Note: the PDK is modified. The flow below ran on ASAP7 with modified .lib files, in which the cells' delays, pin capacitances and power were randomly rescaled. The results are therefore not those of the original ASAP7. The other PDK files (.lef, .gds, wire RC) are unchanged.

$ cat config.mk
export PLATFORM = asap7
export DESIGN_NAME = alu_result_stage
export DESIGN_NICKNAME = d
export VERILOG_FILES = /design/src/rtl/alu_pkg.sv /design/src/rtl/alu_flag_gen.sv /design/src/rtl/alu_result_stage.sv
export SDC_FILE = /design/constraint.sdc
export NUM_CORES = 1
export LEC_CHECK = 0
export BUFFER_PORTS_ARGS = -buffer_cell BUFx2_ASAP7_75t_R
export CORE_ASPECT_RATIO = 0.7
export CORE_MARGIN = 1
export CORE_UTILIZATION = 48
export CORNER = WC
export DETAILED_ROUTE_END_ITERATION = 12
export MAX_ROUTING_LAYER = M5
export PLACE_DENSITY = 0.73
export SKIP_LAST_GASP = 1
export SYNTH_ARGS = -nofsm -noshare
export SYNTH_HDL_FRONTEND = slang
export SYNTH_SLANG_ARGS = --single-unit
export WC_NLDM_LIB_FILES = /design/modified/asap7sc7p5t_AO_RVT_SS_nldm_211120.lib /design/modified/asap7sc7p5t_INVBUF_RVT_SS_nldm_220122.lib /design/modified/asap7sc7p5t_OA_RVT_SS_nldm_211120.lib /design/modified/asap7sc7p5t_SIMPLE_RVT_SS_nldm_211120.lib /design/modified/asap7sc7p5t_SEQ_RVT_SS_nldm_220123.lib
$ cat constraint.sdc
# times in ps, capacitances in fF
create_clock -name clk -period 754 [get_ports clk]
set_input_delay 37.7 -clock clk [delete_from_list [all_inputs] [get_ports clk]]
set_output_delay 37.7 -clock clk [all_outputs]
set_load 2 [all_outputs]
$ cat src/rtl/alu_pkg.sv
// alu_pkg: shared datapath width, flag bit positions and result-stage state encoding.
package alu_pkg;
  localparam int WIDTH = 16;
  localparam int FLAG_Z = 3;
  localparam int FLAG_N = 2;
  localparam int FLAG_C = 1;
  localparam int FLAG_V = 0;
  typedef enum logic [1:0] {EMPTY = 2'd0, ONE = 2'd1, FULL = 2'd2} state_e;
endpackage

$ cat src/rtl/alu_flag_gen.sv
// alu_flag_gen: Z/N/C/V from adder outputs; ALU_RESULT_SATURATE_EN clamps overflowed results.
module alu_flag_gen #(
  parameter int W = alu_pkg::WIDTH
) (
  input  logic [W-1:0] sum_i,
  input  logic         carry_i,
  input  logic         a_msb_i,
  input  logic         b_msb_i,
  output logic [W-1:0] result_o,
  output logic [3:0]   flags_o
);
  import alu_pkg::*;
  logic v;
  assign v = (a_msb_i == b_msb_i) && (sum_i[W-1] != a_msb_i);
`ifdef ALU_RESULT_SATURATE_EN
  assign result_o = v ? {a_msb_i, {(W-1){~a_msb_i}}} : sum_i;
`else
  assign result_o = sum_i;
`endif
  assign flags_o[FLAG_Z] = result_o == '0;
  assign flags_o[FLAG_N] = result_o[W-1];
  assign flags_o[FLAG_C] = carry_i;
  assign flags_o[FLAG_V] = v;
endmodule

$ cat src/rtl/alu_result_stage.sv
// alu_result_stage: flag capture, 2-entry skid buffer and saturating overflow counter.
// Optional output saturation under ALU_RESULT_SATURATE_EN (see alu_flag_gen).
module alu_result_stage #(
  parameter int WIDTH = alu_pkg::WIDTH,
  parameter int CNT_W = 8
) (
  input  logic             clk,
  input  logic             rst,
  input  logic             in_valid,
  output logic             in_ready,
  input  logic [WIDTH-1:0] in_sum,
  input  logic             in_carry,
  input  logic             in_a_msb,
  input  logic             in_b_msb,
  output logic             out_valid,
  input  logic             out_ready,
  output logic [WIDTH-1:0] out_result,
  output logic [3:0]       out_flags,
  output logic [CNT_W-1:0] ovf_count,
  input  logic             clr_count
);
  import alu_pkg::*;
  state_e state_q, state_d;
  logic [WIDTH-1:0] main_res_q, main_res_d, skid_res_q, skid_res_d, gen_res;
  logic [3:0] main_flg_q, main_flg_d, skid_flg_q, skid_flg_d, gen_flg;
  logic [CNT_W-1:0] cnt_q, cnt_d;
  logic in_ready_q, accept, xfer;
  alu_flag_gen #(.W(WIDTH)) u_flag_gen (
    .sum_i    (in_sum),
    .carry_i  (in_carry),
    .a_msb_i  (in_a_msb),
    .b_msb_i  (in_b_msb),
    .result_o (gen_res),
    .flags_o  (gen_flg)
  );
  assign accept = in_valid && in_ready_q;
  assign xfer = out_valid && out_ready;
  always_ff @(posedge clk) begin
    if (rst) begin
      state_q    <= EMPTY;
      in_ready_q <= 1'b1;
      main_res_q <= '0;
      main_flg_q <= '0;
      skid_res_q <= '0;
      skid_flg_q <= '0;
      cnt_q      <= '0;
    end else begin
      state_q    <= state_d;
      in_ready_q <= state_d != FULL;
      main_res_q <= main_res_d;
      main_flg_q <= main_flg_d;
      skid_res_q <= skid_res_d;
      skid_flg_q <= skid_flg_d;
      cnt_q      <= cnt_d;
    end
  end
  always_comb begin
    state_d = state_q;
    case (state_q)
      EMPTY:   state_d = accept ? ONE : EMPTY;
      ONE:     state_d = (accept && !xfer) ? FULL : (!accept && xfer) ? EMPTY : ONE;
      FULL:    state_d = xfer ? ONE : FULL;
      default: state_d = EMPTY;
    endcase
  end
  // Main takes the input when it is (or is about to become) the head; skid only fills behind a stalled head.
  always_comb begin
    main_res_d = main_res_q;
    main_flg_d = main_flg_q;
    skid_res_d = skid_res_q;
    skid_flg_d = skid_flg_q;
    if (accept && (state_q == EMPTY || xfer)) begin
      main_res_d = gen_res;
      main_flg_d = gen_flg;
    end else if (state_q == FULL && xfer) begin
      main_res_d = skid_res_q;
      main_flg_d = skid_flg_q;
    end
    if (accept && state_q == ONE && !xfer) begin
      skid_res_d = gen_res;
      skid_flg_d = gen_flg;
    end
  end
  always_comb begin
    cnt_d = clr_count ? '0 : (accept && gen_flg[FLAG_V] && cnt_q != '1) ? cnt_q + 1'b1 : cnt_q;
  end
  always_comb begin
    out_valid  = state_q != EMPTY;
    in_ready   = in_ready_q;
    out_result = main_res_q;
    out_flags  = main_flg_q;
    ovf_count  = cnt_q;
  end
endmodule
$ cat asap7_excerpts/config.mk
# Some lines of asap7/config.mk
# A value set with ?= is a default, which the design's own settings replace.
export DONT_USE_CELLS          = *x1p*_ASAP7* *xp*_ASAP7*
export DONT_USE_CELLS          += SDF* ICG*
export IO_PLACER_H             ?= M4
export IO_PLACER_V             ?= M5
export PLACE_DENSITY ?= 0.60
export MIN_ROUTING_LAYER       ?= M2
export MIN_CLK_ROUTING_LAYER   ?= M4
export MAX_ROUTING_LAYER       ?= M7
$ cat asap7_excerpts/tech.lef
# Some lines of asap7/lef/asap7_tech_1x_201209.lef
LAYER M1
  TYPE ROUTING ;
  DIRECTION VERTICAL ;
  PITCH 0.036 ;
  WIDTH 0.018 ;
END M1
LAYER M2
  TYPE ROUTING ;
  DIRECTION HORIZONTAL ;
  WIDTH 0.018 ;
  PITCH 0.045 0.036 ;
END M2
LAYER M3
  TYPE ROUTING ;
  DIRECTION VERTICAL ;
  PITCH 0.036 ;
  WIDTH 0.018 ;
END M3
LAYER M4
  TYPE ROUTING ;
  DIRECTION HORIZONTAL ;
  PITCH 0.048 ;
  WIDTH 0.024 ;
END M4
LAYER M5
  TYPE ROUTING ;
  DIRECTION VERTICAL ;
  PITCH 0.048 ;
  WIDTH 0.024 ;
END M5
LAYER M6
  TYPE ROUTING ;
  DIRECTION HORIZONTAL ;
  PITCH 0.064 ;
  WIDTH 0.032 ;
END M6
LAYER M7
  TYPE ROUTING ;
  DIRECTION VERTICAL ;
  PITCH 0.064 ;
  WIDTH 0.032 ;
  TYPE ROUTING ;
  DIRECTION VERTICAL ;
END M7
# Some lines of asap7/lef/asap7sc7p5t_28_R_1x_220121a.lef
SITE asap7sc7p5t
  CLASS CORE ;
  SIZE 0.054 BY 0.270 ;
END asap7sc7p5t
$ cat asap7_excerpts/setRC.tcl
# Some lines of asap7/setRC.tcl
# kohm/um and fF/um, for estimates until the routed wires are extracted.
set_layer_rc -layer M2 -resistance 4.62311E-02 -capacitance 1.84542E-01
set_layer_rc -layer M3 -resistance 3.63251E-02 -capacitance 1.53955E-01
set_layer_rc -layer M4 -resistance 2.03083E-02 -capacitance 1.89434E-01
set_layer_rc -layer M5 -resistance 1.93005E-02 -capacitance 1.71593E-01
set_layer_rc -layer M6 -resistance 1.18619E-02 -capacitance 1.76146E-01
set_layer_rc -layer M7 -resistance 1.25311E-02 -capacitance 1.47030E-01
set_wire_rc -signal -resistance 3.23151E-02 -capacitance 1.73323E-01
set_wire_rc -clock -resistance 5.13971E-02 -capacitance 1.44549E-01
$ cat asap7_excerpts/modified/cells.lib
/* modified .lib (not the original values) */
/* An excerpt, not the whole library; the values are the modified ones that the flow read. Cells:
   for some kinds of gate, the type with the most instances after synthesis (run 1). It also covers
   part of the worst setup path after layout (run 1). Some of that path's arcs have their delay
   table, with only the index points near the path's slews and loads. Where several tables fit an
   arc's edges, the slowest sets its delay; tables that set no delay on this path are left out.
   Further tables are examples, with their first few index points only. All files have the units and
   conditions of the first. Everything else is left out. */
/* /design/modified/asap7sc7p5t_AO_RVT_SS_nldm_211120.lib (modified) */
library (asap7sc7p5t_AO_RVT_SS_nldm_211120) {
  delay_model : table_lookup;
  capacitive_load_unit (1,ff);
  leakage_power_unit : "1pW";
  time_unit : "1ps";
  voltage_unit : "1V";
  nom_voltage : 0.63;
  lu_table_template (delay_template_7x7_x1) {
    variable_1 : input_net_transition;
    variable_2 : total_output_net_capacitance;
  }
  power_lut_template (power_template_7x7_x1) {
    variable_1 : input_transition_time;
    variable_2 : total_output_net_capacitance;
  }
  cell (AOI211x1_ASAP7_75t_R) {
    area : 0.17496;
    leakage_power () {
      value : 1974.72;
    }
    pin (Y) {
      direction : output;
      function : "(!A1 * !B * !C) + (!A2 * !B * !C)";
      timing () {
        related_pin : "C";
        timing_sense : negative_unate;
        timing_type : combinational;
        when : "(!A1 * A2 * !B)";
        cell_fall (delay_template_7x7_x1) {
          index_1 ("20, 40, 80");
          index_2 ("0.72, 1.44");
          values ( \
            "16.2018, 19.9963", \
            "21.7395, 26.9203", \
            "29.5398, 36.7595" \
          );
        }
      }
      internal_power () {
        related_pin : "C";
        when : "(!A1 * !A2 * !B)";
        rise_power (power_template_7x7_x1) {
          index_1 ("5, 10");
          index_2 ("0.72, 1.44");
          values ( \
            "0.163558, 0.165309", \
            "0.160152, 0.162107" \
          );
        }
      }
    }
    pin (A1) {
      direction : input;
      capacitance : 0.798768;
      rise_capacitance : 0.796041;
      fall_capacitance : 0.798768;
    }
    pin (A2) {
      direction : input;
      capacitance : 0.885005;
      rise_capacitance : 0.875029;
      fall_capacitance : 0.885005;
    }
    pin (B) {
      direction : input;
      capacitance : 0.861122;
      rise_capacitance : 0.851951;
      fall_capacitance : 0.861122;
    }
    pin (C) {
      direction : input;
      capacitance : 0.949629;
      rise_capacitance : 0.949629;
      fall_capacitance : 0.946636;
    }
  }
}
/* /design/modified/asap7sc7p5t_INVBUF_RVT_SS_nldm_220122.lib (modified) */
library (asap7sc7p5t_INVBUF_RVT_SS_nldm_211120) {
  lu_table_template (delay_template_7x7_x1) {
    variable_1 : input_net_transition;
    variable_2 : total_output_net_capacitance;
  }
  cell (BUFx2_ASAP7_75t_R) {
    area : 0.0729;
    leakage_power () {
      value : 4167.84;
    }
    pin (Y) {
      direction : output;
      function : "A";
      timing () {
        related_pin : "A";
        timing_sense : positive_unate;
        timing_type : combinational;
        cell_rise (delay_template_7x7_x1) {
          index_1 ("20, 40");
          index_2 ("11.52, 23.04");
          values ( \
            "108.636, 171.908", \
            "120.18, 183.468" \
          );
        }
      }
    }
    pin (A) {
      direction : input;
      capacitance : 0.55715;
      rise_capacitance : 0.55715;
      fall_capacitance : 0.557013;
    }
  }
  cell (INVx1_ASAP7_75t_R) {
    area : 0.04374;
    leakage_power () {
      value : 1180.95;
    }
    pin (Y) {
      direction : output;
      function : "!A";
      timing () {
        related_pin : "A";
        timing_sense : negative_unate;
        timing_type : combinational;
        cell_rise (delay_template_7x7_x1) {
          index_1 ("40, 80");
          index_2 ("1.44, 2.88, 5.76");
          values ( \
            "32.1914, 44.287, 66.4162", \
            "43.2018, 59.9088, 84.6462" \
          );
        }
      }
    }
    pin (A) {
      direction : input;
      capacitance : 0.636643;
      rise_capacitance : 0.636643;
      fall_capacitance : 0.635923;
    }
  }
}
/* /design/modified/asap7sc7p5t_OA_RVT_SS_nldm_211120.lib (modified) */
library (asap7sc7p5t_OA_RVT_SS_nldm_211120) {
  lu_table_template (delay_template_7x7_x1) {
    variable_1 : input_net_transition;
    variable_2 : total_output_net_capacitance;
  }
  cell (OA21x2_ASAP7_75t_R) {
    area : 0.10206;
    leakage_power () {
      value : 2820.12;
    }
    pin (Y) {
      direction : output;
      function : "(A1 * B) + (A2 * B)";
      timing () {
        related_pin : "A2";
        timing_sense : positive_unate;
        timing_type : combinational;
        cell_fall (delay_template_7x7_x1) {
          index_1 ("40, 80");
          index_2 ("1.44, 2.88");
          values ( \
            "58.526, 65.1695", \
            "71.6052, 78.4983" \
          );
        }
      }
    }
    pin (A1) {
      direction : input;
      capacitance : 0.713077;
      rise_capacitance : 0.70658;
      fall_capacitance : 0.713077;
    }
    pin (A2) {
      direction : input;
      capacitance : 0.754664;
      rise_capacitance : 0.754664;
      fall_capacitance : 0.753582;
    }
    pin (B) {
      direction : input;
      capacitance : 0.738935;
      rise_capacitance : 0.738935;
      fall_capacitance : 0.73051;
    }
  }
}
/* /design/modified/asap7sc7p5t_SIMPLE_RVT_SS_nldm_211120.lib (modified) */
library (asap7sc7p5t_SIMPLE_RVT_SS_nldm_211120) {
  lu_table_template (delay_template_7x7_x1) {
    variable_1 : input_net_transition;
    variable_2 : total_output_net_capacitance;
  }
  power_lut_template (power_template_7x7_x1) {
    variable_1 : input_transition_time;
    variable_2 : total_output_net_capacitance;
  }
  cell (AND2x2_ASAP7_75t_R) {
    area : 0.08748;
    leakage_power () {
      value : 4584.67;
    }
    pin (Y) {
      direction : output;
      function : "(A * B)";
      timing () {
        related_pin : "B";
        timing_sense : positive_unate;
        timing_type : combinational;
        cell_rise (delay_template_7x7_x1) {
          index_1 ("160, 320");
          index_2 ("1.44, 2.88");
          values ( \
            "97.6579, 107.33", \
            "123.787, 134.541" \
          );
        }
      }
      internal_power () {
        related_pin : "B";
        rise_power (power_template_7x7_x1) {
          index_1 ("5, 10, 20");
          index_2 ("1.44, 2.88");
          values ( \
            "0.130517, 0.136204", \
            "0.128921, 0.134231", \
            "0.125583, 0.130501" \
          );
        }
      }
    }
    pin (A) {
      direction : input;
      capacitance : 0.50567;
      rise_capacitance : 0.50567;
      fall_capacitance : 0.493984;
    }
    pin (B) {
      direction : input;
      capacitance : 0.554138;
      rise_capacitance : 0.553573;
      fall_capacitance : 0.554138;
    }
  }
  cell (AND3x1_ASAP7_75t_R) {
    area : 0.08748;
    pin (Y) {
      direction : output;
      function : "(A * B * C)";
      timing () {
        related_pin : "A";
        timing_sense : positive_unate;
        timing_type : combinational;
        cell_rise (delay_template_7x7_x1) {
          index_1 ("40, 80");
          index_2 ("0.72, 1.44");
          values ( \
            "67.5922, 76.9542", \
            "82.0066, 91.6248" \
          );
        }
      }
    }
    pin (A) {
      direction : input;
      capacitance : 0.619995;
      rise_capacitance : 0.618162;
      fall_capacitance : 0.619995;
    }
    pin (B) {
      direction : input;
      capacitance : 0.57758;
      rise_capacitance : 0.57758;
      fall_capacitance : 0.567242;
    }
    pin (C) {
      direction : input;
      capacitance : 0.576688;
      rise_capacitance : 0.576688;
      fall_capacitance : 0.564351;
    }
  }
  cell (NAND2x1_ASAP7_75t_R) {
    area : 0.08748;
    leakage_power () {
      value : 1509.45;
    }
    pin (Y) {
      direction : output;
      function : "(!A) + (!B)";
      timing () {
        related_pin : "A";
        timing_sense : negative_unate;
        timing_type : combinational;
        cell_rise (delay_template_7x7_x1) {
          index_1 ("5, 10");
          index_2 ("0.72, 1.44, 2.88");
          values ( \
            "16.9077, 22.269, 32.7655", \
            "18.7649, 24.1722, 34.7123" \
          );
        }
      }
    }
    pin (A) {
      direction : input;
      capacitance : 1.03589;
      rise_capacitance : 1.03589;
      fall_capacitance : 0.99951;
    }
    pin (B) {
      direction : input;
      capacitance : 1.03538;
      rise_capacitance : 1.03527;
      fall_capacitance : 1.03538;
    }
  }
  cell (NOR2x1_ASAP7_75t_R) {
    area : 0.08748;
    leakage_power () {
      value : 1555.41;
    }
    pin (Y) {
      direction : output;
      function : "(!A * !B)";
      timing () {
        related_pin : "A";
        timing_sense : negative_unate;
        timing_type : combinational;
        cell_rise (delay_template_7x7_x1) {
          index_1 ("5, 10, 20");
          index_2 ("0.72, 1.44, 2.88");
          values ( \
            "25.2399, 33.6566, 50.3062", \
            "28.194, 36.6731, 53.3912", \
            "33.308, 41.8505, 58.6702" \
          );
        }
      }
    }
    pin (A) {
      direction : input;
      capacitance : 0.996617;
      rise_capacitance : 0.967878;
      fall_capacitance : 0.996617;
    }
    pin (B) {
      direction : input;
      capacitance : 1.01299;
      rise_capacitance : 1.01299;
      fall_capacitance : 1.01117;
    }
  }
  cell (OR3x1_ASAP7_75t_R) {
    area : 0.08748;
    leakage_power () {
      value : 2163.13;
    }
    pin (Y) {
      direction : output;
      function : "(A) + (B) + (C)";
      timing () {
        related_pin : "A";
        timing_sense : positive_unate;
        timing_type : combinational;
        cell_rise (delay_template_7x7_x1) {
          index_1 ("5, 10, 20");
          index_2 ("0.72, 1.44");
          values ( \
            "23.871, 29.9183", \
            "26.035, 32.1122", \
            "30.3507, 36.3956" \
          );
        }
      }
    }
    pin (A) {
      direction : input;
      capacitance : 0.653523;
      rise_capacitance : 0.653523;
      fall_capacitance : 0.652642;
    }
    pin (B) {
      direction : input;
      capacitance : 0.607975;
      rise_capacitance : 0.600128;
      fall_capacitance : 0.607975;
    }
    pin (C) {
      direction : input;
      capacitance : 0.608595;
      rise_capacitance : 0.597963;
      fall_capacitance : 0.608595;
    }
  }
  cell (XNOR2x2_ASAP7_75t_R) {
    area : 0.16038;
    leakage_power () {
      value : 5215.14;
    }
    pin (Y) {
      direction : output;
      function : "(A * B) + (!A * !B)";
      timing () {
        related_pin : "A";
        timing_sense : positive_unate;
        timing_type : combinational;
        when : "B";
        cell_rise (delay_template_7x7_x1) {
          index_1 ("5, 10, 20");
          index_2 ("1.44, 2.88, 5.76");
          values ( \
            "55.1063, 65.2762, 82.848", \
            "57.3932, 67.5667, 85.1402", \
            "61.9006, 72.0555, 89.6344" \
          );
        }
      }
    }
    pin (A) {
      direction : input;
      capacitance : 0.911213;
      rise_capacitance : 0.910391;
      fall_capacitance : 0.911213;
    }
    pin (B) {
      direction : input;
      capacitance : 0.867379;
      rise_capacitance : 0.867379;
      fall_capacitance : 0.781384;
    }
  }
}
/* /design/modified/asap7sc7p5t_SEQ_RVT_SS_nldm_220123.lib (modified) */
library (asap7sc7p5t_SEQ_RVT_SS_nldm_220123) {
  lu_table_template (delay_template_7x7) {
    variable_1 : input_net_transition;
    variable_2 : total_output_net_capacitance;
  }
  power_lut_template (passive_power_template_7x1) {
    variable_1 : input_transition_time;
  }
  cell (DFFHQNx1_ASAP7_75t_R) {
    area : 0.2916;
    leakage_power () {
      value : 5761.28;
    }
    pin (QN) {
      direction : output;
      function : "IQN";
      timing () {
        related_pin : "CLK";
        timing_sense : non_unate;
        timing_type : rising_edge;
        cell_fall (delay_template_7x7) {
          index_1 ("40, 80, 160");
          index_2 ("2.88, 5.76");
          values ( \
            "110.798, 131.379", \
            "122.273, 142.852", \
            "138.386, 158.965" \
          );
        }
      }
    }
    pin (CLK) {
      direction : input;
      capacitance : 0.46897;
      rise_capacitance : 0.468895;
      fall_capacitance : 0.46897;
      internal_power () {
        when : "(!D * !QN)";
        fall_power (passive_power_template_7x1) {
          index_1 ("5, 10");
          values ( \
            "0.370068, 0.368343" \
          );
        }
      }
    }
    pin (D) {
      direction : input;
      capacitance : 0.550962;
      rise_capacitance : 0.550962;
      fall_capacitance : 0.54459;
    }
    ff (IQN,IQNN) {
      clocked_on : "CLK";
      next_state : "!D";
    }
  }
}
# results with the modified .lib
Yosys cells after proc, flatten, opt, wreduce, memory -nomap -nowiden --
Cells that the tools add are included.
Operators by class: add/subtract/negate cells 1, equal/unequal tests 6, muxes and demuxes 9, reductions and logical operators 19
Operators with widths (count):
- 16-bit 2-to-1 mux | 2
- 16-bit zero test | 1
- 1-bit logical AND | 11
- 8-bit by 1-bit adder with 8-bit output, second input constant | 1
- 4-bit 2-to-1 mux | 2
- 8-bit != test, second input constant | 1
- 2-bit one-hot mux with 3 select lines | 1
- 2-bit 2-to-1 mux | 2
- 2-bit nonzero test | 2
- 2-bit by 1-bit equality test with 1-bit output, second input constant | 1
- 2-bit equality test, second input constant | 1
- 1-bit zero test | 2
- 2-bit zero test | 1
- 1-bit 2-to-1 mux | 2
- 2-bit != test, second input constant | 1
- 2-bit OR reduction | 1
- 1-bit equality test | 1
- 1-bit logical OR | 1
- 1-bit != test | 1
Word-level totals: register bits after elaboration 51, input bits 24, output and inout bits 30, logic and storage cells 42

Depth between registers and ports, before layout --
Gate-level depths: netlist (run 1).
word-level depth 7, mapped depth 7

By module --
A second synthesis (run 1) with hierarchy kept.
Unflattened totals: cells, all modules 276, area, all modules 35.152 µm²
By module, submodules not included:
- alu_result_stage | times used 1, cells an instance 248, area an instance 32.878 µm², sequential area each 14.872 µm²
- alu_flag_gen | times used 1, cells an instance 28, area an instance 2.274 µm², sequential area each 0.000 µm²

Worst setup path before layout (run 1) --
OpenSTA, ideal clock, no wires.
path kind register to register, start register cnt_q[3], in the netlist ovf_count[3], end register cnt_q[4], in the netlist ovf_count[4], setup time 32.2 ps, data arrival time 459.2 ps, data required time 721.8 ps, slack 262.5 ps, cell stages (with the launch flop) 6, path buffers 0, clock period less this slack 491.5 ps, cells stage by stage DFFHQNx1 -> OR4x1 -> NOR2x1 -> AO211x2 -> OR3x1 -> AND3x2
Between the ends: longest elaborated chain between the ends 2, elaborated cells between the ends (all ways) 3, those cells by class add/sub: 1; eq/ne: 1; reduce/logical: 1
RTL lines:
- start, declared | line alu_result_stage.sv:26 | logic [CNT_W-1:0] cnt_q, cnt_d;
- start signal, assigned | line alu_result_stage.sv:54 | cnt_q <= cnt_d;
- branches (longest 2 deep; another with 8-bit by 1-bit adder with 8-bit output)
Parallel ways; which one is timed is not known. A chain may end at the register's enable or synchronous reset.

Worst setup path in the final report (run 1) --
start register state_q[1], end register main_res_q[4], in the netlist out_result[4]
Between the ends: longest elaborated chain between the ends 5, elaborated cells between the ends (all ways) 9, those cells by class eq/ne: 1; mux: 1; reduce/logical: 7
RTL lines:
- start, declared | line alu_result_stage.sv:23 | state_e state_q, state_d;
- start signal, assigned | line alu_result_stage.sv:48 | state_q <= state_d;
- 2-bit nonzero test | line alu_result_stage.sv:88 | out_valid = state_q != EMPTY;
- 1-bit logical AND | line alu_result_stage.sv:37 | assign xfer = out_valid && out_ready;
- 1-bit logical OR | line alu_result_stage.sv:72 | if (accept && (state_q == EMPTY || xfer)) begin
- 1-bit logical AND | line alu_result_stage.sv:72
- 16-bit 2-to-1 mux or 2-bit nonzero test (tied branches)
- end signal, assigned | line alu_result_stage.sv:50 | main_res_q <= main_res_d;
- end, declared | line alu_result_stage.sv:24 | logic [WIDTH-1:0] main_res_q, main_res_d, skid_res_q, skid_res_d, gen_res;
Parallel ways exist; a longest one is shown, timed or not.

The excerpt's cells in the synthesized netlist (run 1) --
Cells by type:
- DFFHQNx1 | count 49, area 14.288 µm²
- AND2x2 | count 39, area 3.412 µm²
- INVx1 | count 32, area 1.400 µm²
- OA21x2 | count 22, area 2.245 µm²
- NAND2x1 | count 21, area 1.837 µm²
- AOI211x1 | count 20, area 3.499 µm²
- OR3x1 | count 9, area 0.787 µm²
- BUFx2 | count 9, area 0.656 µm²
- NOR2x1 | count 5, area 0.437 µm²
- AND3x1 | count 3, area 0.262 µm²
- XNOR2x2 | count 1, area 0.160 µm²
- other types (17) | count 59, area 6.940 µm²
- all cells | count 269, area 35.925 µm²

Slew, load and delay along the final worst setup path (run 1) --
Extracted parasitics: loads include the wires, and delays are computed at the effective capacitance, not at the whole load.
Launch: path kind register to register, launch clock arrival 152.6 ps
Arc by arc:
- DFFHQNx1 | pins CLK -> QN, transitions rise -> fall, input wire delay 0.0 ps, input transition 110.9 ps, output load 3.79 fF, arc delay 134.9 ps, arrival at the output 287.6 ps
- INVx1 | pins A -> Y, transitions fall -> rise, input wire delay 0.2 ps, input transition 70.3 ps, output load 2.18 fF, arc delay 48.5 ps, arrival at the output 336.2 ps
- AND3x1 | pins A -> Y, transitions rise -> rise, input wire delay 0.1 ps, input transition 59.7 ps, output load 0.81 fF, arc delay 75.8 ps, arrival at the output 412.1 ps
- BUFx2 | pins A -> Y, transitions rise -> rise, input wire delay 0.1 ps, input transition 36.7 ps, output load 15.08 fF, arc delay 136.5 ps, arrival at the output 548.6 ps
- AND2x2 | pins B -> Y, transitions rise -> rise, input wire delay 3.5 ps, input transition 201.6 ps, output load 1.04 fF, arc delay 101.7 ps, arrival at the output 653.8 ps
- AOI211x1 | pins C -> Y, transitions rise -> fall, input wire delay 0.0 ps, input transition 35.7 ps, output load 0.86 fF, arc delay 21.5 ps, arrival at the output 675.3 ps
- OA21x2 | pins A2 -> Y, transitions fall -> fall, input wire delay 0.1 ps, input transition 59.2 ps, output load 0.70 fF, arc delay 61.3 ps, arrival at the output 736.6 ps
At the end point: data arrival time 736.7 ps, data required time 914.1 ps, slack 177.4 ps

# results with the modified .lib
==> results of run 1 <==
cell usage after synthesis:
library cell          instances  area share
DFFHQNx1_ASAP7_75t_R         49        0.40
AND2x2_ASAP7_75t_R           39       0.095
INVx1_ASAP7_75t_R            32       0.039
OA21x2_ASAP7_75t_R           22       0.063
NAND2x1_ASAP7_75t_R          21       0.051
OA211x2_ASAP7_75t_R          21       0.068
AOI211x1_ASAP7_75t_R         20       0.097
BUFx2_ASAP7_75t_R             9       0.018
OR3x1_ASAP7_75t_R             9       0.022
OR4x1_ASAP7_75t_R             7       0.020
NOR2x1_ASAP7_75t_R            5       0.012
OAI21x1_ASAP7_75t_R           5       0.016
AND3x1_ASAP7_75t_R            3      0.0073
AO21x1_ASAP7_75t_R            3      0.0073
BUFx4f_ASAP7_75t_R            3      0.0097
BUFx6f_ASAP7_75t_R            3       0.012
OR2x2_ASAP7_75t_R             3      0.0073
AND3x2_ASAP7_75t_R            2      0.0057
AOI21x1_ASAP7_75t_R           2      0.0065
BUFx3_ASAP7_75t_R             2      0.0049
OR5x1_ASAP7_75t_R             2      0.0065
AO211x2_ASAP7_75t_R           1      0.0065
BUFx12f_ASAP7_75t_R           1      0.0073
INVx3_ASAP7_75t_R             1      0.0020
NAND2x2_ASAP7_75t_R           1      0.0041
NAND3x1_ASAP7_75t_R           1      0.0045
NOR3x1_ASAP7_75t_R            1      0.0045
XNOR2x2_ASAP7_75t_R           1      0.0045
cells in the final DEF, fill, tap and decap left out, drive strengths merged:
cell and n:
AND2 39, AND3 5, AO21 3, AO211 1, AOI21 2, AOI211 20, BUF 110, DFFHQN 49
INV 33, NAND2 22, NAND3 1, NOR2 5, NOR3 1, OA21 22, OA211 21, OAI21 5
OR2 3, OR3 9, OR4 7, OR5 2, XNOR2 1
flip-flops by register name (all words and copies together) (netlist names):
signal,flops
state_q,2
out_flags,4
skid_flg_q,4
skid_res_q,15
ovf_count,8
in_ready,1
out_result,15
critical path, delay by kind of cell (launching register included):
family / cells / cell delay, ps
and+or+nand+nor: 2 / 177
DFF: 1 / 135
AOI/OAI and AO/OA: 2 / 83
buffers and inverters: 2 / 185
final cells by class:
type                            count  share of cell area
Timing Repair Buffer              102               0.172
Multi-Input combinational cell    169               0.419
Sequential cell                    49               0.327
Inverter                           33              0.0341
Clock buffer                        8              0.0134
Tap cell                           52              0.0347
worst paths after layout:
path,from,end,slack (ps),cells after the start
max reg2reg,state_q[1]$_SDFF_PP0_,out_result[4]$_SDFFE_PP0P_,177,6
max,state_q[1]$_SDFF_PP0_,out_result[4]$_SDFFE_PP0P_,177,6
min,rst,in_ready$_SDFF_PP1_,15,3
min reg2reg,ovf_count[7]$_SDFFE_PP0P_,ovf_count[7]$_SDFFE_PP0P_,100,1
repair_timing:
| action | in CTS | in global routing |
|---|---|---|
| hold buffers | 38 | 5 |
| hold endpoints to repair | 40 | 5 |
| endpoints found under the setup margin | 0 | 0 |
cells by family after synthesis:
group,after synthesis
DFF,49
xor gates and xnor gates,1
AOI/OAI and AO/OA,74
buffers and inverters,51
and+or+nand+nor,94
power breakdown:
| part | switching (mW) | internal (mW) | total, mW |
|---|---|---|---|
| clock | 0.0187 | 0.00507 | 0.0238 |
| combinational | 0.0114 | 0.00953 | 0.0217 |
| sequential | 0.00213 | 0.0531 | 0.0554 |
through the flow:
stage	instances	area [µm²]	util	worst slack (ps)
2_1_floorplan	269	35.9	-	263
3_3_place_gp	362	39.9	0.552	205
3_5_place_dp	362	39.9	0.552	194
4_1_cts	408	43.3	0.598	177
5_1_grt	413	43.7	0.603	155
6_report	413	43.7	0.603	177
routing by layer:
metal  vias to the layer above  track usage  wire length, µm
M1                        1089            -                -
M2                        1359        0.185              293
M3                         122        0.126              288
M4                          33       0.0231               50
M5                           0       0.0284               29
M6                           0            -                0
M7                           -            -                0
==> impl.org, run 1 <==
** Placed design
- Detailed placement finished with a half-perimeter wire length of 450 µm.
- Final weighted congestion of routability-driven global placement :: 0.520
- Number of port buffers :: 53

** Synth
- The compound-cell area share of the yosys netlist came to 0.265.
- For this run, the number of Yosys warnings is 1.
- Combined area of all synthesized cells :: 35.9 µm²
- Post-synthesis share of cell area spent on and, or, nand and nor gates :: 0.240
- Of the total synthesized cell area, the portion taken by XOR and XNOR cells is 0.00446.
- Of the total synthesized cell area, the portion taken by full adders, half adders and majority gates is 0.
- Mapped Nets :: 293
- A synthesized cell averages 0.134 µm².
- Number of different library cells in the post-synthesis netlist :: 28
- By area, the combinational part of the netlist is dominated by compound AO/OA/AOI/OAI gates.
- Instance count of the mapped netlist :: 269
- The synthesized design contains 49 register bits.
- The share of the Yosys chip area taken by registers is 0.398.

** Routing
- The pre-antenna-repair detailed-routing pass consisted of 2 iterations.
- Wires add up to 661 µm.
- Post-DR vias/cell :: 6.30
- Across all layers, the routed design uses 2603 vias.
- Iteration-0 DRC Markers :: 34
- After detailed routing, the number of remaining DRC violations is 0.
- Dividing the detail-routed wire length by the instance count gives 1.60 µm.
- Once detail routing completed, the nets flagged for antenna violations numbered 0.

** Floorplan
- In this run the vertical extent of the chip is 9.24 µm.
- Core area :: 72.4 µm²
- Starting utilization of the core area :: 0.496
- I/O pins :: 54
- Die span in x :: 12.3 µm
- Die ar. :: 114 µm²
- The initialized floorplan defines 26 standard-cell rows.

** Flow run
- Number of max-cap violations :: 0

** Clock network
- TritonCTS sink count :: 49
- Number of CTS-inserted buffers :: 5
- The clock passes through at most 2 buffers.
- Clock Pin Slew Worst Setup and Hold Paths :: 111 ps
- Worst-skew pair later-pin latency :: 154 ps
- TritonCTS built the clock tree.
- Clock tree synthesis selected as its root buffer the cell BUFx2_ASAP7_75t_R.
- Post-CTS setup buffers :: 0
- Maximum level of the CTS H-tree :: 2
- Gates resized during post-CTS repair numbered 0.

** Cells and area
- Layout overhead on the synthesized area :: 21.5%
- Of the cells placed in the final design, the portion with a size suffix greater than 1 is 0.560.
- Registers take 14.3 µm².
- The layout has 367 filler cells.
- Inserted Diodes :: 0
- The multi-input combinational cells in the finished layout cover a total of 18.3 µm².
- The net count of the finished layout is 384.

** GRT
- Maximum number of pins on one net before global-route repair :: 39
- The first global-routing pass estimated 1.11 mm of wire.
- Via count of the first global-routing pass :: 2506
- After global routing the overflow that remains totals 0.
- Across every metal layer, demand over resource in global routing totals 0.0958.

** Timing
- Across all hold checks on the routed design, the worst slack comes to 14.9 ps.
- Setup repair after global routing left no endpoint under its margin.
- Of the available clock period, the critical path in the final layout requires 0.765.
- Timing would allow up to 1730 MHz.
- Between clock sinks in the finished design, the worst skew comes to 15.1 ps.
- Setup-failing EPs final :: 0
- Final hold violation count :: 0
- After layout, the minimum clock period comes to 577 ps.
- Setup TNS Final :: 0 ps
- Worst Max-Slew Pin Slew :: 241 ps
- The final number of max-transition violations came to 0.
- Headroom to the max-slew limit :: 0.247

** Setup path
- For the worst setup path, the data required time is 914 ps.
- The largest single stage delay on the critical path is 136 ps.
- The critical path goes through INVx1 -> AND3x1 -> BUFx2 -> AND2x2 -> AOI211x1 -> OA21x2.
- The critical path is of the reg2reg type.
- Nature of the critical path startpoint :: register
- The worst setup path is captured at a register.
- In this run the worst path has a maximum fanout of 20.
- Cell with the biggest individual delay on the critical path :: BUFx2_ASAP7_75t_R
- WP data arrival :: 737 ps

** Hold path
- Worst min-delay path class :: in2reg

** Pwr
- Overall power consumption after layout is estimated at 101 µW.
- Across the VDD grid, the largest voltage drop is 0.000993 V.
- Pwr dens :: 2310 nW/µm²
- In this run the static leakage power is 1020 nW.

** Run status
- Status :: complete, no violations
No activity file was read; power rests on OpenSTA's default activity.
==> run 2: changes to the inputs <==
Settings changed: PLACE_DENSITY 0.73 to 0.76.
Clock period 754 ps to 470 ps, I/O delays scaled along.
# results with the modified .lib
==> impl.org, run 2 (same netlist as run 1, synthesis figures left out) <==
** Cells and area
- 0 antenna diodes ended up in the layout.
- Layout overhead on the synthesized area :: 31.4%
- The library cells used most frequently in the layout, excluding fill and tap cells, are BUFx2_ASAP7_75t_R (108), DFFHQNx1_ASAP7_75t_R (49), AND2x2_ASAP7_75t_R (39).
- Final design utilization :: 0.652
- The library cell used most frequently in the layout, excluding fill and tap cells, is BUFx2_ASAP7_75t_R.
- Final layout net count :: 412
- Share of cells above drive strength 1 :: 0.606

** Clock network
- CTS saw 49 sinks.
- Maximum level of the CTS H-tree :: 2
- Clock Pin Slew Worst Setup and Hold Paths :: 108 ps
- Maximum clock insertion buffer count :: 2
- Clock tree from TritonCTS :: done
- Clock tree synthesis inserted a total of 5 buffers.
- The clock reaches the later pin of the worst-skew pair after 158 ps.
- The root buffer cell chosen for the clock tree is BUFx2_ASAP7_75t_R.

** Setup path
- By startpoint and endpoint, the worst setup path is classified as reg2reg.
- CP endpoint kind :: register
- STA classifies the critical path startpoint as a register.
- End of the worst register-to-register path :: skid_res_q[11]$_SDFFE_PP0P_
- Startpoint of the worst register-to-register path :: in_ready$_SDFF_PP1_
- The number of cells on the worst reg-to-reg path is 6.
- Peak fanout along the critical path :: 8
- The worst register-to-register path has a setup slack of -8 ps.
- Data arrives at the worst endpoint at 610 ps.
- For the worst setup path, the data required time is 602 ps.

** Timing
- Setup-failing EPs final :: 17
- Fmax :: 2090 MHz
- Final period util :: 1.02
- Final hold violation count :: 0
- Setup total negative slack on the finished layout was measured at -52.1 ps.
- Hold is met by 5.48 ps.
- Worst Skew :: 16.2 ps
- Setup repair after global routing could not meet its margin everywhere.
- For the pin with the worst max-slew slack, the measured transition is 173 ps.
- Worst Setup Slack, final :: -8.19 ps
- After layout, the minimum clock period comes to 478 ps.
- The final number of max-transition violations is 0.
- In this run the tightest slew margin relative to its limit is 0.459.

** GRT
- Grt M2 use :: 0.204
- Across every metal layer, demand over resource in global routing totals 0.103.
- Global Route M3 Usage :: 0.136
- GRT M4 Usage :: 0.0216
- After global routing the overflow that remains totals 0.
- Entering global routing, the biggest net connects 17 pins.
- Busiest grt layer :: M2
- Via count of the first global-routing pass :: 2613
- The first global-routing pass estimated 1.19 mm of wire.

** Hold path
- Start point of the worst min-delay path :: in_b_msb
- The worst hold path belongs to the class in2reg.
- For hold timing, the worst endpoint is ovf_count[0]$_SDFFE_PP0P_.
- Hold Path Stages :: 4

** Pwr
- Tot Pwr :: 165 µW
- In this run the static leakage power is 1240 nW.
- Pwr dens :: 3510 nW/µm²
- IR Drop Worst-Case VDD :: 0.00131 V

** Routing
- For this run, design rule violations remaining after detail routing come to 0.
- Across all layers, the routed design uses 2796 vias.
- After detailed routing, the average wire length per cell comes to 1.67 µm.
- Once detail routing completed, the nets flagged for antenna violations numbered 0.
- For this block, the routed nets add up to 734 µm of wire.
- 1st-pass router iterations :: 3
- Iteration-0 DRC Markers :: 61
- Post-DR vias/cell :: 6.35

** Run status
- The checks that failed: negative setup slack.
- The flow ran to the end, but the final reports show violations.

** Flow run
- Max-cap violations in this run came to 0.

** Floorplan
- Core area :: 72.4 µm²
- For this configuration, the core starts out at a cell density of 0.496.
- The die covers 114 µm².
- From bottom edge to top edge, the die measures 9.24 µm.
- During I/O placement, the number of pins put on the boundary was 54.
- In this run the core area contains 26 standard-cell rows.
- In this run the horizontal extent of the chip is 12.3 µm.

** Placed design
- Number of port buffers :: 53
- Detailed placement HPWL :: 495 µm
- Worst-case setup slack after placement :: -23.5 ps
- Final weighted congestion of routability-driven global placement :: 0.558
run 2: cell types whose count changed in the layout (fill, tap and decap cells not counted), sizes merged:
| cell | before | now |
|---|---|---|
| BUF | 110 | 137 |
run 2: worst max path at each step:
stage / end / startpoint
global placement: out_result[1]$_SDFFE_PP0P_ / state_q[1]$_SDFF_PP0_
CTS: skid_res_q[10]$_SDFFE_PP0P_ / in_ready$_SDFF_PP1_
global route: skid_res_q[10]$_SDFFE_PP0P_ / in_ready$_SDFF_PP1_
detailed placement: out_flags[1]$_SDFFE_PP0P_ / state_q[1]$_SDFF_PP0_
floorplan: ovf_count[4]$_SDFFE_PP0P_ / ovf_count[3]$_SDFFE_PP0P_
finish: skid_res_q[11]$_SDFFE_PP0P_ / in_ready$_SDFF_PP1_
run 2: power by group:
group          internal [mW]  switching [mW]  total, mW
Clock                0.00965          0.0301     0.0397
Sequential            0.0851         0.00342     0.0888
Combinational         0.0165          0.0195     0.0369
run 2: critical path, stage by stage (launching register included):
cell                  delay [ps]
DFFHQNx1_ASAP7_75t_R         118
INVx3_ASAP7_75t_R             28
NAND2x2_ASAP7_75t_R           23
OR4x2_ASAP7_75t_R            116
BUFx6f_ASAP7_75t_R            89
NAND2x2_ASAP7_75t_R           27
OA211x2_ASAP7_75t_R           52
run 2: cell type report:
type / count / area [µm²]
flip-flops and latches: 49 / 14.3
multi-input cells: 169 / 18.5
well taps: 52 / 1.52
inverters: 33 / 1.50
fillers: 386 / 25.2
repair buffers: 130 / 10.8
clock buffers: 7 / 0.612
run 2: metrics by stage:
step	cell area, µm²	instances
2_1_floorplan	36.1	269
3_3_place_gp	41.8	379
3_5_place_dp	41.8	379
4_1_cts	46.3	435
5_1_grt	47.2	440
6_report	47.2	440
run 2: timing repair:
action                                 in CTS  in global routing
setup endpoints to repair                  42                 52
pin swaps                                   7                 11
endpoints found under the hold margin      43                  2
resized for setup                          12                 18
setup buffers                               5                  3
hold buffers                               41                  1
cloned                                      3                  1
run 2: per-layer routing:
metal	vias to the layer above	routed length, µm	share of wire
M1	1144	-	-
M4	36	72	0.098
M6	0	0	0
M3	170	311	0.42
M7	-	0	0
M5	0	28	0.038
M2	1446	321	0.44
==> run 3: changes to the inputs <==
Settings changed: SETUP_SLACK_MARGIN set to 20.0.
# results with the modified .lib
==> impl.org, run 3 (same netlist as run 1, synthesis figures left out) <==
** Cells and area
- Most common library cell in the layout ignoring fill and taps :: BUFx2_ASAP7_75t_R
- Final design utilization :: 0.667
- Layout overhead on the synthesized area :: 34.5%
- In the layout the commonest cells are BUFx2_ASAP7_75t_R (104), DFFHQNx1_ASAP7_75t_R (49), AND2x2_ASAP7_75t_R (39).
- For this run, the number of standard cells in the final layout without fillers is 448.
- The repair_antennas step left the layout with diodes totalling 0.
- Share of cells above drive strength 1 :: 0.636
- Final layout net count :: 419

** Routing
- For this block, the via count after detailed routing is 2876.
- Wire length on M3 :: 343 µm
- DRT antenna net count :: 0
- Routed length on M2 :: 329 µm
- For this block, the initial DRC count from the detailed router was 79.
- Routed wire length :: 767 µm
- For this run, design rule violations remaining after detail routing come to 0.
- Detailed routing placed a total of 61 µm of wire on M4.
- 1st-pass router iterations :: 2
- Mean routed wirelength per cell :: 1.71 µm
- Post-DR vias/cell :: 6.42

** Setup path
- The largest single stage delay on the critical path is 121 ps.
- Cell with the biggest individual delay on the critical path :: OR4x2_ASAP7_75t_R
- At the worst endpoint, the required time is 607 ps.
- The setup path with the least slack is of type reg2reg.
- Data on the critical path arrives at its endpoint at 622 ps.
- Nature of the critical path startpoint :: register
- In this run the worst path has a maximum fanout of 6.
- CP endpoint kind :: register
- Chain of cells forming the critical path :: INVx3 -> NAND2x2 -> OR4x2 -> BUFx6f -> NAND2x1 -> OA211x2
- CP delay by family, top :: simple AND/OR/NAND/NOR gates
- Worst path buffer plus inverter count :: 2

** GRT
- Via count of the first global-routing pass :: 2659
- Global-route wire length before repair :: 1.19 mm
- Total grt overflow :: 0
- For this run, the total global-route usage over all layers was measured as 0.104.
- Maximum number of pins on one net before global-route repair :: 40

** Timing
- In the post-route analysis, the smallest setup slack over all paths is -15.2 ps.
- In this run the tightest slew margin relative to its limit is 0.493.
- Final hold violation count :: 0
- The final number of max-transition violations came to 0.
- The smallest clock period supported by the final layout is computed as 485 ps.
- Setup TNS Final :: -284 ps
- Setup repair after global routing missed its margin :: yes
- Worst Max-Slew Pin Slew :: 162 ps
- Setup-failing EPs final :: 35
- In the finished design, the share of the clock period the worst path needs comes to 1.03.
- Fmax :: 2060 MHz
- Between clock sinks in the finished design, the worst skew comes to 16.5 ps.

** Floorplan
- The floorplan step set the die width to 12.3 µm.
- Chip height :: 9.24 µm
- Die ar. :: 114 µm²
- FP Rows :: 26
- I/O pins :: 54
- Core area :: 72.4 µm²
- The initial utilization of the core area, before any placement, comes to 0.496.

** Flow run
- Number of max-cap violations :: 0

** Run status
- Status :: finished with violations
- The checks that failed: negative setup slack.

** Pwr
- Pwr dens :: 3500 nW/µm²
- Static Leakage :: 1340 nW
- IR Drop Worst-Case VDD :: 0.00138 V
- Tot Pwr :: 169 µW

** Clock network
- Clock tree from TritonCTS :: done
- TritonCTS created 5 clock buffers.
- Counting every sink on the clock net gives 49.
- The H-tree was split into 2 levels.
- The clock passes through at most 2 buffers.
- Worst-skew pair later-pin latency :: 162 ps
- Clock Pin Slew Worst Setup and Hold Paths :: 123 ps
- CTS root buffer :: BUFx2_ASAP7_75t_R

** Placed design
- In this run, placement finished with an instance count of 375.
- Final weighted congestion of routability-driven global placement :: 0.558
- Detailed placement ended at an HPWL of 460 µm.
- The count of buffers added on input and output ports is 53.

** Hold path
- Worst min-delay path class :: in2reg
==> run 3: what timing repair did <==
item,4_1_cts,5_1_grt
hold buffers,44,0
hold endpoints to repair,44,0
gates cloned,3,4
setup endpoints to repair,52,55
setup buffers,11,4
resized for setup,23,33
pin swaps,6,6
==> run 3: layer usage <==
metal,vias up,part of all wire,GRT usage
M7,-,0,-
M3,168,0.45,0.141
M1,1159,-,-
M6,0,0,-
M4,40,0.080,0.0195
M5,0,0.042,0.0298
M2,1509,0.43,0.201
==> run 3: layout make-up <==
cell class | instances | area, µm²
fillers | 376 | 24.1
multi-input cells | 169 | 18.5
flip-flops and latches | 49 | 14.3
repair buffers | 137 | 11.7
inverters | 33 | 1.63
well taps | 52 | 1.52
clock buffers | 7 | 0.612
clock inverters | 1 | 0.0729
==> run 3: final timing paths <==
path | from | depth (start not counted) | slack [ps] | end
min reg2reg | out_result[9]$_SDFFE_PP0P_ | 2 | 136 | out_result[9]$_SDFFE_PP0P_
min | in_carry | 4 | 7 | out_flags[1]$_SDFFE_PP0P_
max reg2reg | in_ready$_SDFF_PP1_ | 6 | -15 | skid_flg_q[3]$_SDFFE_PP0P_
max | in_ready$_SDFF_PP1_ | 6 | -15 | skid_flg_q[3]$_SDFFE_PP0P_
==> run 3: tightest hold or removal path, stage by stage <==
cell and delay [ps]:
BUFx2_ASAP7_75t_R 39, BUFx2_ASAP7_75t_R 52, AND2x2_ASAP7_75t_R 52, OA21x2_ASAP7_75t_R 46
==> run 3: power by group <==
part	leakage (nW)	internal (mW)	total (mW)	switching [mW]
combinational	1080	0.0165	0.0370	0.0195
sequential	237	0.0853	0.0890	0.00341
clock	21.6	0.0107	0.0429	0.0322
total	1340	0.113	0.169	0.0550
==> run 3: through the flow <==
| step | setup slack [ps] | hold slack [ps] | cell area [µm²] |
|---|---|---|---|
| 2_1_floorplan | -21.5 | 26.4 | 36.5 |
| 3_3_place_gp | 14.1 | 95.3 | 41.4 |
| 3_5_place_dp | 8.98 | 96.0 | 41.4 |
| 4_1_cts | -8.78 | 2.83 | 47.0 |
| 5_1_grt | -28.4 | -0.299 | 48.3 |
| 6_report | -15.2 | 7.01 | 48.3 |
